===== src/rtl/fast_dispatch.sv =====
// fast_dispatch: in-order decode/dispatch stage feeding fast_core.
//   Buffers fetched words in a DEPTH-entry FIFO and decodes the head
//   (R-type, addi, beq/bne, lw). It tracks in-flight destinations in a
//   32-entry pending scoreboard and issues at most one instruction per cycle.
//   Dispatch is held while a branch is unresolved. The FIFO is flushed on a
//   taken branch or on recovery.
// Ports:
//   clk, rst_n              clock, synchronous active-low reset
//   fetch_instr/valid/ready instruction input handshake (ready = !full)
//   instr_out, instr_valid  registered dispatch word and one-cycle pulse
//   src1/src2/dest_index    {1'b0, reg} operand indices of the dispatched word
//   src1_valid, src2_valid  operands ready (always 1 on a dispatch)
//   is_branch, is_load      class of the dispatched word
//   result_valid/index      core writeback (clears pending)
//   load_wb_valid/index     load unit writeback (clears pending)
//   branch_resolved/taken   branch outcome from the core
//   recovery_trigger        global flush
//   redirect                pulse: taken branch flushed the FIFO
//   illegal_instr           pulse: unsupported opcode dropped
//   fifo_count              FIFO occupancy
module fast_dispatch #(
    parameter int DEPTH      = 8,
    parameter int BR_TIMEOUT = 15
) (
    input  logic                     clk,
    input  logic                     rst_n,
    input  logic [31:0]              fetch_instr,
    input  logic                     fetch_valid,
    output logic                     fetch_ready,
    output logic [31:0]              instr_out,
    output logic                     instr_valid,
    output logic [5:0]               src1_index,
    output logic [5:0]               src2_index,
    output logic [5:0]               dest_index,
    output logic                     src1_valid,
    output logic                     src2_valid,
    output logic                     is_branch,
    output logic                     is_load,
    input  logic                     result_valid,
    input  logic [5:0]               result_index,
    input  logic                     load_wb_valid,
    input  logic [4:0]               load_wb_index,
    input  logic                     branch_resolved,
    input  logic                     branch_taken,
    input  logic                     recovery_trigger,
    output logic                     redirect,
    output logic                     illegal_instr,
    output logic [$clog2(DEPTH):0]   fifo_count
);

    localparam int AW = $clog2(DEPTH);
    localparam int CW = AW + 1;

    typedef enum logic {
        RUN,
        BR_WAIT
    } state_t;

    state_t          state;
    logic [31:0]     mem [DEPTH];
    logic [AW-1:0]   wr_ptr;
    logic [AW-1:0]   rd_ptr;
    logic [31:0]     pending;
    logic [7:0]      br_cnt;

    logic [31:0]     head;
    logic [4:0]      rs, rt, rd;
    logic [4:0]      s1, s2, dst;
    logic            legal, dec_branch, dec_load;
    logic            s1_rdy, s2_rdy;
    logic            empty, full;
    logic            do_issue, do_drop, pop, push, taken_flush;
    logic [31:0]     pending_nxt;

    assign head  = mem[rd_ptr];
    assign rs    = head[25:21];
    assign rt    = head[20:16];
    assign rd    = head[15:11];
    assign empty = (fifo_count == '0);
    assign full  = (fifo_count == CW'(DEPTH));
    assign fetch_ready = !full;

    always_comb begin
        legal      = 1'b0;
        dec_branch = 1'b0;
        dec_load   = 1'b0;
        s1         = rs;
        s2         = rt;
        dst        = rd;
        case (head[31:26])
            6'h00: legal = 1'b1;
            6'h08: begin
                legal = 1'b1;
                s2    = rs;
                dst   = rt;
            end
            6'h04, 6'h05: begin
                legal      = 1'b1;
                dec_branch = 1'b1;
                dst        = '0;
            end
            6'h23: begin
                legal    = 1'b1;
                dec_load = 1'b1;
                s2       = rs;
                dst      = rt;
            end
            default: legal = 1'b0;
        endcase
    end

    // A writeback landing this cycle bypasses the scoreboard bit.
    assign s1_rdy = (s1 == '0) || !pending[s1]
                 || (result_valid && result_index == {1'b0, s1})
                 || (load_wb_valid && load_wb_index == s1);
    assign s2_rdy = (s2 == '0) || !pending[s2]
                 || (result_valid && result_index == {1'b0, s2})
                 || (load_wb_valid && load_wb_index == s2);

    assign do_issue    = (state == RUN) && !empty && legal && s1_rdy && s2_rdy;
    assign do_drop     = (state == RUN) && !empty && !legal;
    assign pop         = do_issue || do_drop;
    assign taken_flush = (state == BR_WAIT) && branch_resolved && branch_taken;
    assign push        = fetch_valid && !full && !recovery_trigger && !taken_flush;

    // Clears first, then the dispatch set, so a same-cycle set wins.
    always_comb begin
        pending_nxt = pending;
        if (result_valid && !result_index[5])
            pending_nxt[result_index[4:0]] = 1'b0;
        if (load_wb_valid)
            pending_nxt[load_wb_index] = 1'b0;
        if (do_issue && dst != '0)
            pending_nxt[dst] = 1'b1;
    end

    always_ff @(posedge clk) begin
        if (push)
            mem[wr_ptr] <= fetch_instr;
    end

    always_ff @(posedge clk) begin
        // Recovery has the same effect as reset on every piece of state.
        if (!rst_n || recovery_trigger) begin
            state         <= RUN;
            br_cnt        <= '0;
            wr_ptr        <= '0;
            rd_ptr        <= '0;
            fifo_count    <= '0;
            pending       <= '0;
            instr_out     <= '0;
            instr_valid   <= 1'b0;
            src1_index    <= '0;
            src2_index    <= '0;
            dest_index    <= '0;
            src1_valid    <= 1'b0;
            src2_valid    <= 1'b0;
            is_branch     <= 1'b0;
            is_load       <= 1'b0;
            redirect      <= 1'b0;
            illegal_instr <= 1'b0;
        end else begin
            instr_valid   <= do_issue;
            instr_out     <= do_issue ? head : '0;
            src1_index    <= do_issue ? {1'b0, s1} : '0;
            src2_index    <= do_issue ? {1'b0, s2} : '0;
            dest_index    <= do_issue ? {1'b0, dst} : '0;
            src1_valid    <= do_issue;
            src2_valid    <= do_issue;
            is_branch     <= do_issue && dec_branch;
            is_load       <= do_issue && dec_load;
            illegal_instr <= do_drop;
            redirect      <= taken_flush;
            pending       <= pending_nxt;

            if (taken_flush) begin
                wr_ptr     <= '0;
                rd_ptr     <= '0;
                fifo_count <= '0;
            end else begin
                if (push)
                    wr_ptr <= wr_ptr + 1'b1;
                if (pop)
                    rd_ptr <= rd_ptr + 1'b1;
                case ({push, pop})
                    2'b10:   fifo_count <= fifo_count + 1'b1;
                    2'b01:   fifo_count <= fifo_count - 1'b1;
                    default: fifo_count <= fifo_count;
                endcase
            end

            // The hold lasts BR_TIMEOUT cycles: release on the edge where
            // the counter would reach BR_TIMEOUT.
            case (state)
                RUN: begin
                    if (do_issue && dec_branch) begin
                        state  <= BR_WAIT;
                        br_cnt <= '0;
                    end
                end
                BR_WAIT: begin
                    br_cnt <= br_cnt + 1'b1;
                    if (branch_resolved
                        || ({1'b0, br_cnt} + 9'd1) >= 9'(BR_TIMEOUT))
                        state <= RUN;
                end
                default: state <= RUN;
            endcase
        end
    end

endmodule


===== config.mk =====
export PLATFORM = ihp-sg13g2
export DESIGN_NAME = fast_dispatch
export DESIGN_NICKNAME = d
export VERILOG_FILES = /design/src/rtl/fast_dispatch.sv
export SDC_FILE = /design/constraint.sdc
export NUM_CORES = 1
export LEC_CHECK = 0
export ABC_AREA = 1
export BUFFER_PORTS_ARGS = -buffer_cell sg13g2_buf_2
export CAP_MARGIN = 15
export CORE_MARGIN = 22
export CORE_UTILIZATION = 40
export CTS_CLUSTER_DIAMETER = 120
export DETAILED_ROUTE_END_ITERATION = 12
export PLACE_DENSITY = 0.65
export SLEW_MARGIN = 20
export SYNTH_ARGS = -nofsm -noshare
export SYNTH_HDL_FRONTEND = slang
export SYNTH_SLANG_ARGS = --single-unit

===== constraint.sdc =====
create_clock -name clk -period 2.7 [get_ports clk]
set_input_delay 0.54 -clock clk [delete_from_list [all_inputs] [get_ports clk]]
set_output_delay 0.54 -clock clk [all_outputs]
set_load 0.1 [all_outputs]

* Word level (Yosys, flattened, before mapping)
Memory sizes are Yosys's and may differ from the RTL's. A register that Yosys moved wholly into a read port is not among the register bits. Cells that the tools add are included.
Operators by class: add/subtract/negate cells 6, magnitude comparators 9, equality and inequality tests 12, muxes and demuxes 28, bitwise logic cells 7, reductions and logical operators 50
Operators with widths (count):
- 32-bit 2-to-1 mux | 3
- 32-bit AND | 2
- 32-bit NOT | 2
- 32-bit bitwise OR | 1
- 5-bit by 6-bit < comparator with 1-bit output (second input constant) | 5
- 1-bit logical AND | 21
- 8-bit one-hot mux with 2 select lines | 1
- 1-bit demux with 5-bit select | 3
- 5-bit by 1-bit >= comparator with 1-bit output (second input constant) | 3
- 6-bit by 3-bit == test with 1-bit output (second input constant) | 2
- 6-bit by 5-bit == test with 1-bit output | 2
- 1-bit 2-to-1 mux | 12
- 1-bit binary-select mux with 5-bit select | 2
- 5-bit == test | 2
- 5-bit logical NOT | 2
- 5-bit one-hot mux with 2 select lines | 1
- 8-bit by 1-bit adder with 9-bit output (second input constant) | 1
- 9-bit by 4-bit >= comparator with 1-bit output (second input constant) | 1
- 1-bit logical NOT | 9
- 1-bit logical OR | 9
- 8-bit by 1-bit adder with 8-bit output (second input constant) | 1
- 8-bit 2-to-1 mux | 1
- 4-bit one-hot mux with 2 select lines | 1
- 2-bit OR reduction | 4
- other kinds (18) | 21
Storage, ports and cells: register bits after elaboration 106, bits in writable memories 256, bits of input ports 51, output and inout port bits 62, logic and storage cells 131, memories 1
Memory list:
- mem | depth 8, width 32, read ports 1, clocked after memory_dff 1, wr ports 1, RTL line 60 | logic [31:0] mem [DEPTH];

* Depth between registers and ports, before layout
Gate-level depths: netlist (run 1).
depth after elaboration 13, gate-level depth with buffers 34, mapped depth without buffers 29

* Worst setup path after synthesis (run 1)
OpenSTA, ideal clock, no wires.
path type register to register, start point register fifo_count[0], end point memory mem[6][23], setup time 130 ps, data arrival time 2159 ps, required time 2570 ps, path slack 411 ps, stages on the path, launching flop included 15, path buffers 3, clock period less this slack 2289 ps, path through dfrbpq_1 -> nor2_1 -> nand2_1 -> inv_1 -> nand2_1 -> nand2_1 -> buf_1 -> inv_1 -> nand2_1 -> nor2_1 -> nand2_1 -> buf_1 -> buf_1 -> nand2_1 -> o21ai_1
Between the ends: word-level cells in the longest chain between the ends 7
RTL lines:
- start: declaration | RTL line 48 | output logic [$clog2(DEPTH):0] fifo_count
- start signal: assignment | RTL line 186 | 2'b10: fifo_count <= fifo_count + 1'b1;
- start signal: assignment | RTL line 187 | 2'b01: fifo_count <= fifo_count - 1'b1;
- start signal: assignment | RTL line 188 | default: fifo_count <= fifo_count;
- 4-bit == test | RTL line 80 | assign full = (fifo_count == CW'(DEPTH));
- 1-bit logical NOT
- named net fetch_ready | RTL line 29 | output logic fetch_ready,
- 1-bit logical AND (3 in series) | RTL line 124 | assign push = fetch_valid && !full && !recovery_trigger && !taken_flush;
- 1-bit 2-to-1 mux | RTL line 138 | if (push)
- 1-bit 2-to-1 mux (implied by the code) | RTL line 139 | mem[wr_ptr] <= fetch_instr;
- end: declaration | RTL line 60
The timed path passes the listed nets, and every way through them passes these cells.

==> impl_metrics.yaml, run 1 <==
finish:
  nNetsFinal: 2873
  final_common_cell: "nand2_1"
  fin_cells: 2825
  design_area_mm2: 0.0405
  utilization_pct: 49.7
  drive_above_1_share_pct: 13.8
  layout_common_cells: "nand2_1, tiehi, dfrbpq_1"
  syn_to_final_growth_pct: 22.3
  antennaDiodeCount: 0
die:
  ioPinCount: 113
  core_area_mm2: 0.0815
  die_x_um: 332
  die_h_um: 332
  initial_utilization_pct: 40.6
  rows: 75
  die_area_mm2: 0.110
  taps: 0
worst_hold_path:
  hold_path_end: "mem[1][30]"
  hp-class: "flip-flop to flip-flop"
  hold_start: "mem[1][30]"
  min_path_cells: 2
global_routing:
  grtUsagemetal4_pct: 0.127
  grtUsagemetal2_pct: 20.1
  grt_pass1_vias: 15783
  grt_busiest_layer: "Metal2"
  grt_pass1_wl_um: 109000
  track_usage_pct: 8.23
  overflow: 0
  antenna_found_initial: 0
  use_metal3_pct: 13.4
  grt_max_degree: 9
critical_path:
  cp.required_ps: 2860
  arrival_ps: 2800
  crit_buf_inv: 7
  critPathMaxFanout: 8
  reg2reg_to: "pending[11]"
  path_common_cell: "nand2_2"
  cp-end-kind: "flip-flop"
  critPathTopFamily: "simple AND/OR/NAND/NOR gates"
  r2r_cells: 26
  worstSetupPathType: "flip-flop to flip-flop"
  r2r_slack_ps: 60
  startpoint_type: "flip-flop"
  critPathSlowestCell: "dfrbpq_2"
  slowest_delay_ps: 200
run:
  cap_violations: 0
drt:
  wl_per_cell_um: 25.3
  route.detailed.vias_per_inst: 5.63
  drc_errors: 0
  num_vias: 15902
  drt_iter0_drc: 800
  finalWirelength_um: 71400
  ant_nets: 0
  first_pass_iters: 4
logic_synthesis:
  synth_seq_area_share_pct: 52.7
  synth_seq_cells: 356
  ys_warn_count: 1
  syn_inst: 2174
  synth.distinct_cells: 35
  synthesis.area_mm2: 0.0331
  postSynthAreaPerCell_um2: 15.2
clock_tree:
  cts_tree: "built"
  clk_path_buf_depth: 3
  clock_sinks: 356
  root_buffer: "buf_16"
  cts_made_buffers: 54
  htree_levels: 3
  clkTransAtPathRegs_ps: 30
  clk_latency_ps: 280
power_and_ir_drop:
  vdd_drop_max_uv: 10700
  p_leak_nw: 2760
  powerDensity_mw_per_mm2: 360
timing:
  fin_worst_skew_ps: 10.2
  fanout_violations: 0
  tightestPinTransition_ps: 756
  fmax_mhz: 379
  hold_viol: 0
  min_period_ps: 2640
  fin_hold_ws_ps: 287
  period_share_pct: 97.8
  rsz0062_at_grt: "yes"
  relSlewSlack_pct: 69.8
  drv_slew: 0
  setup_violations: 0
outcome:
  status: "finished, final reports clean"
place:
  hpwl_um: 54800
  port-buffer-count: 109
  dp_cells: 2711
  gp_congestion: 0.518
  place_area_mm2: 0.0369
registers in the layout, indices dropped and copies added, names as in the netlist, 3 cells and up, named ones only:
signal and flops:
wr_ptr 3, instr_out 32, dest_index 5, pending 31, br_cnt 8, mem 256
rd_ptr 3, fifo_count 4, src2_index 5
layer usage:
layer   vias up  routed length (um)
Metal5        -                  78
Metal4       10                2520
Metal3      417               31500
Metal2     7144               37300
Metal1     8331                   -
power breakdown:
group	total (W)	switching, W	internal, W
sequential	0.00778	0.000138	0.00764
clock	0.00470	0.00160	0.00310
combinational	0.00208	0.00126	0.000817
total	0.0146	0.00300	0.0116
metrics by stage:
step	TNS [ps]	setup slack (ps)	total power (W)
2_1_floorplan	0	411	0.00918
3_3_place_gp	-4470	-113	0.00960
3_5_place_dp	-6800	-170	0.00965
4_1_cts	0	2.85	0.0144
5_1_grt	-5610	-126	0.0150
6_report	0	59.0	0.0146
timing repair:
action,4_1_cts,5_1_grt
setup buffers,14,41
pin swaps,7,38
setup endpoints to repair,87,93
resized for setup,11,102
hold endpoints to repair,0,0
cloned,0,0
hold buffers,0,0
worst register-to-register path, stage delays in order, from the launching register on:
cell	delay, ps
dfrbpq_2	200
buf_16	90
inv_16	40
buf_8	80
nand2_2	40
nand3_1	50
nand3_1	180
nand2_2	70
nand2_2	60
nor2_2	80
nand2_2	110
buf_2	110
nand3_1	60
nand2_2	150
buf_8	130
xnor2_1	70
nand3_1	130
nor2_2	90
nor2_2	40
nor2b_2	80
nand2_2	30
nand2_2	120
buf_8	130
buf_2	100
nor2b_2	100
nand2_1	100
a21oi_2	80
cells in the mapped netlist, drive strengths merged:
library cell	number	area (um^2)
tiehi	1	7.26
and3	1	12.7
a21o	1	12.7
tielo	1	7.26
nor3	31	296
mux2	6	109
nand2	522	3940
nor2	115	871
buf	173	1970
nand4	6	65.3
inv	166	943
dfrbpq	356	17400
nand3b	2	25.4
o21ai	330	2990
a22oi	33	358
nor2b	27	256
nand3	116	1050
a21oi	206	1880
a221oi	2	29.0
nor4	2	21.8
xnor2	12	174
nand2b	65	655
how the worst max path moves through the flow:
stage                             start           to  slack [ps]  cells after the start
after floorplan           fifo_count[0]   mem[6][23]         410                     14
after global placement        flip-flop   pending[6]        -110                     25
after detailed placement      flip-flop   pending[4]        -170                     25
after CTS                     flip-flop  pending[22]           3                     27
after global routing          flip-flop  pending[11]        -130                     29
final                         flip-flop  pending[11]          60                     26
cells by family (layout without fill, tap and decap cells):
| kind of cell | after synthesis | in the layout | synth area share [%] |
|---|---|---|---|
| AOI/OAI and AO/OA | 572 | 572 | 15.9 |
| xor gates and xnor gates | 12 | 12 | 0.526 |
| buffers and inverters | 339 | 632 | 8.81 |
| DFF | 356 | 356 | 52.7 |
| muxes | 6 | 6 | 0.329 |
| other | 2 | 360 | 0.0438 |
| and+or+nand+nor | 887 | 887 | 21.7 |
area by class of cell:
type / count / area, um^2
fillers: 4802 / 41000
repair buffers: 407 / 3890
flip-flops and latches: 356 / 17400
clock buffers: 58 / 2610
clock inverters: 1 / 5.44
inverters: 166 / 992
tie cells: 360 / 2610
multi-input cells: 1477 / 13000
No activity file was read; power rests on OpenSTA's default activity.
==> inputs of run 2 (changes only) <==
ABC_AREA = not set   (was 1)
GPL_ROUTABILITY_DRIVEN = 0   (was not set)
==> impl_metrics.yaml, run 2 <==
outcome:
  status: "finished, final reports clean"
timing:
  tightestPinTransition_ps: 541
  fin_hold_ws_ps: 314
  setup_violations: 0
  fin_worst_skew_ps: 9.81
  period_share_pct: 96.2
  hold_viol: 0
  relSlewSlack_pct: 78.4
  fanout_violations: 0
  fmax_mhz: 385
  drv_slew: 0
  rsz0062_at_grt: "yes"
  min_period_ps: 2600
  setup_ws_ps: 102
global_routing:
  grtUsagemetal2_pct: 18.7
  grt_max_degree: 9
  overflow: 0
  antenna_found_initial: 0
  grt_busiest_layer: "Metal2"
  grt_pass1_wl_um: 97700
  grtUsagemetal4_pct: 0.300
  use_metal3_pct: 12.7
  track_usage_pct: 7.79
  grt_pass1_vias: 13175
critical_path:
  critPathSlowestCell: "mux4_1"
  r2r_slack_ps: 100
  cp-end-kind: "flip-flop"
  startpoint_type: "flip-flop"
  crit_chain: "buf_8 > mux4_1 > mux2_2 > nor2b_1 > a22oi_1 > buf_8 > buf_2 > o21ai_1 > nand2_2 > and4_1 > or4_1 > and4_1 > a21o_2 > or2_2 > or2_2 > o21ai_1"
  cp.required_ps: 2840
  r2r_cells: 16
  worstSetupPathType: "flip-flop to flip-flop"
  arrival_ps: 2740
  reg2reg_to: "pending[5]"
  critPathMaxFanout: 7
  slowest_delay_ps: 220
clock_tree:
  clock_sinks: 356
  root_buffer: "buf_16"
  htree_levels: 3
  clkTransAtPathRegs_ps: 20
  clk_path_buf_depth: 3
  holdBufCountCts: 0
  clk_latency_ps: 280
  cts_made_buffers: 54
  cts_tree: "built"
logic_synthesis:
  synth_seq_area_share_pct: 53.3
  syn_inst: 1505
  postSynthAreaPerCell_um2: 21.7
  synthFlopType: "dfrbpq_1"
  synth.area.top_cells: "dfrbpq_1, mux2_1, mux4_1"
  ys_warn_count: 1
  synth_commonest_cells: "dfrbpq_1, mux2_1, buf_1"
  yosys.area.top_type: "dfrbpq_1"
  netlist.area_leader.share_pct: 53.3
  synthesis.area_mm2: 0.0327
  synth_seq_cells: 356
  synth.distinct_cells: 39
  synth_most_common_cell: "dfrbpq_1"
finish:
  layout_common_cells: "tiehi, dfrbpq_1, mux2_1"
  antennaDiodeCount: 0
  nNetsFinal: 2093
  design_area_mm2: 0.0392
  top_register: "mem"
  final_common_cell: "tiehi"
  largest_reg_flops: 256
  drive_above_1_share_pct: 13.4
  syn_to_final_growth_pct: 20.0
  top_regs: "mem (256), instr_out (32), pending (31)"
drt:
  drc_errors: 0
  wl_per_cell_um: 31.8
  finalWirelength_um: 65100
  metal2_length_um: 32600
  dr_wl_metal4_um: 3070
  num_vias: 12463
  drt_iter0_drc: 808
  first_pass_iters: 5
  ant_nets: 0
  wl_metal3_um: 29400
  route.detailed.vias_per_inst: 6.09
power_and_ir_drop:
  p_seq_share_pct: 49.0
  vdd_drop_max_uv: 8890
  swShare_pct: 22.9
  p_comb_share_pct: 22.5
  netSwitchingPower_w: 0.00376
  internal_power_w: 0.0126
  powerDensity_mw_per_mm2: 418
  clockPowerShare_pct: 28.5
  p_leak_nw: 2850
place:
  hpwl_um: 50000
  port-buffer-count: 109
  dp_slack_ps: -117
  place_area_mm2: 0.0363
worst_hold_path:
  hold_start: "br_cnt[4]"
  hp-class: "flip-flop to flip-flop"
  min_path_cells: 2
  hold_path_end: "br_cnt[4]"
die:
  ioPinCount: 113
  core_area_mm2: 0.0810
  die_x_um: 330
  taps: 0
  rows: 75
  initial_utilization_pct: 40.4
  die_h_um: 330
  die_area_mm2: 0.109
run:
  cap_violations: 0
[run 2: cell types whose count changed after synthesis, moves of 40 or more]
cell / delta
nand2_2: -40
nand2_1: -401
mux4_1: +73
nand3_1: -76
a21oi_1: -142
o21ai_1: -282
mux2_1: +288
inv_1: -117
[run 2: cell type report]
type	instances	area, um^2
multi-input cells	919	13400
repair buffers	312	2960
fillers	4519	41700
clock inverters	1	5.44
inverters	39	225
tie cells	360	2610
clock buffers	58	2610
flip-flops and latches	356	17400
[run 2: critical path: cells and delay by family (launching register included)]
family,cells,cell delay [ps]
buf+inv,3,300
flops,1,190
simple gates,7,1010
mux,2,380
compound gates,4,580
[run 2: cell families after synthesis]
| group | share of synthesized area [%] |
|---|---|
| AOI/OAI and AO/OA | 5.19 |
| xor gates and xnor gates | 0.266 |
| buffers and inverters | 6.03 |
| DFF | 53.3 |
| muxes | 25.1 |
| other | 0.0444 |
| and+or+nand+nor | 10.1 |
[run 2: per-stage QoR]
step	TNS, ps	power [W]	util [%]	std cells
finish	0	0.0164	48.5	2045
detailed placement	-4280	0.0116	44.8	1974
CTS	0	0.0163	48.1	2033
global placement	-1750	0.0116	44.8	1974
floorplan	0	0.0107	-	1863
global route	-171	0.0170	48.5	2045
[run 2: worst max-delay path by stage]
stage | end | startpoint | slack [ps] | cells past startpoint
after global placement | src2_index[0] | flip-flop | -100 | 15
after floorplan | pending[11] | flip-flop | 160 | 22
after detailed placement | pending[16] | flip-flop | -120 | 17
after global routing | pending[5] | flip-flop | -20 | 16
final | pending[5] | flip-flop | 100 | 16
after CTS | pending[16] | flip-flop | 20 | 16
[run 2: per-layer routing]
metal	up-vias	part of all wire, %
Metal1	6389	-
Metal2	5707	50
Metal3	359	45
Metal4	8	4.7
Metal5	-	0.13
[run 2: timing repair]
item                       4_1_cts  5_1_grt
setup buffers                    0       12
setup endpoints to repair       64       88
gates resized for setup         13       38
pin swaps                        0       16
[run 2: power by group through the flow]
stage	Clock [W]	Combinational (W)	Sequential (W)
floorplan	0	0.00252	0.00818
global placement	0	0.00350	0.00809
detailed placement	0	0.00352	0.00810
CTS	0.00473	0.00356	0.00804
global route	0.00492	0.00397	0.00807
finish	0.00468	0.00369	0.00803
==> inputs of run 3 (changes only) <==
ABC_AREA = 1   (was not set)
PLACE_DENSITY = 0.67   (was 0.65)
clock period = 2.32 ns   (was 2.7 ns; I/O delays follow)
==> impl_metrics.yaml, run 3 (synthesized netlist as in run 1, its figures left out) <==
finish:
  syn_to_final_growth_pct: 27.8
  fin_cells: 2933
  nNetsFinal: 2981
  top_register: "mem"
  final_common_cell: "nand2_1"
  drive_above_1_share_pct: 17.1
  layout_common_cells: "nand2_1, tiehi, dfrbpq_1"
  antennaDiodeCount: 0
  top_regs: "mem (256), instr_out (32), pending (31)"
  num-fill-cells: 4626
  largest_reg_flops: 256
power_and_ir_drop:
  p_leak_nw: 2700
  powerDensity_mw_per_mm2: 407
  power_w: 0.0172
  vdd_drop_max_uv: 6810
global_routing:
  grt_pass1_wl_um: 112000
  antenna_found_initial: 2
  grt_max_degree: 9
  grt_pass1_vias: 16425
  use_metal3_pct: 13.4
  track_usage_pct: 8.46
  grt_busiest_layer: "Metal2"
  grtUsagemetal4_pct: 0.311
  grtUsagemetal2_pct: 21.0
  overflow: 0
timing:
  setup_ws_ps: -202
  fanout_violations: 0
  hold_viol: 0
  fin_hold_ws_ps: 287
  period_share_pct: 109
  tightestPinTransition_ps: 656
  fmax_mhz: 396
  drv_slew: 0
  rsz0062_at_grt: "yes"
  relSlewSlack_pct: 73.8
  min_period_ps: 2520
  fin_worst_skew_ps: 13.4
  setup_violations: 93
place:
  hpwl_um: 55800
  dp_cells: 2823
  port-buffer-count: 109
  dp_slack_ps: -353
run:
  cap_violations: 0
clock_tree:
  clock_sinks: 356
  cts_tree: "built"
  htree_levels: 3
  clkTransAtPathRegs_ps: 20
  clk_latency_ps: 280
  clk_path_buf_depth: 3
  root_buffer: "buf_16"
  cts_made_buffers: 54
worst_hold_path:
  hp-class: "flip-flop to flip-flop"
critical_path:
  worstSetupPathType: "flip-flop to flip-flop"
  cp.required_ps: 2480
  slowest_delay_ps: 210
  cp-end-kind: "flip-flop"
  critPathMaxFanout: 7
  r2r_slack_ps: -200
  startpoint_type: "flip-flop"
  arrival_ps: 2680
  path_common_cell: "nand2_2"
  critPathSlowestCell: "dfrbpq_2"
die:
  rows: 75
  initial_utilization_pct: 40.6
  taps: 0
  core_area_mm2: 0.0815
  die_h_um: 332
  die_area_mm2: 0.110
  ioPinCount: 113
  die_x_um: 332
outcome:
  violations: "setup timing"
  status: "complete, but fails checks"
drt:
  ant_nets: 0
  num_vias: 16363
  first_pass_iters: 4
  finalWirelength_um: 72900
  drt_iter0_drc: 966
  wl_per_cell_um: 24.9
  drc_errors: 0
  route.detailed.vias_per_inst: 5.58
run 3: cell count changes in the layout (fill, tap and decap cells not counted), moves of 34 or more:
| cell | delta |
|---|---|
| mux2_1 | -282 |
| nand3_1 | +76 |
| a21oi_2 | +34 |
| mux4_1 | -73 |
| nor2_2 | +37 |
| nand2_2 | +73 |
| a21oi_1 | +107 |
| nand2_1 | +368 |
| buf_1 | +146 |
| inv_1 | +116 |
| o21ai_1 | +282 |
run 3: report_power, final:
part | switching [W] | total, W | internal (W)
registers | 0.000158 | 0.00905 | 0.00889
clock network | 0.00187 | 0.00547 | 0.00360
logic | 0.00155 | 0.00269 | 0.00114
run 3: worst max-delay path, delay by kind of cell (launching register included):
family,cells,cell delay [ps]
XOR/XNOR,1,90
AND/OR/NAND/NOR,18,1340
flip-flops,1,210
AO/OA/AOI/OAI,1,60
buffers and inverters,8,680
run 3: layout make-up:
class / count / area (um^2) / share of cell area, %
tie: 360 / 2610 / 6.17
multi-input combinational: 1477 / 13300 / 31.5
timing repair buffer: 515 / 5350 / 12.6
sequential: 356 / 17400 / 41.2
inverter: 166 / 992 / 2.34
clock buffer: 58 / 2610 / 6.16
clock inverter: 1 / 5.44 / 0.0129
run 3: what timing repair did:
action,4_1_cts,5_1_grt
pin swaps,34,54
hold buffers,0,0
setup buffers,48,32
resized for setup,129,90
setup endpoints to repair,94,94
endpoints found under the hold margin,0,0
run 3: routing by layer:
layer | up-vias | wire [um]
Metal1 | 8551 | -
Metal2 | 7334 | 38100
Metal3 | 470 | 31600
Metal4 | 8 | 3150
Metal5 | - | 52
run 3: path summary, 6_finish.rpt:
path                                     to  depth (start not counted)       start
worst max-delay path            pending[19]                         28   flip-flop
worst min-delay path             mem[0][25]                          2  mem[0][25]
worst max register to register  pending[19]                         28   flip-flop
worst min register to register   mem[0][25]                          2  mem[0][25]
run 3: metrics by stage:
step	instance area [um^2]	utilization, %	setup TNS (ps)
floorplan	35700	-	0
global placement	38000	46.7	-17770
detailed placement	38000	46.7	-22910
CTS	41700	51.2	-12270
global route	42300	51.9	-31970
finish	42300	51.9	-13550
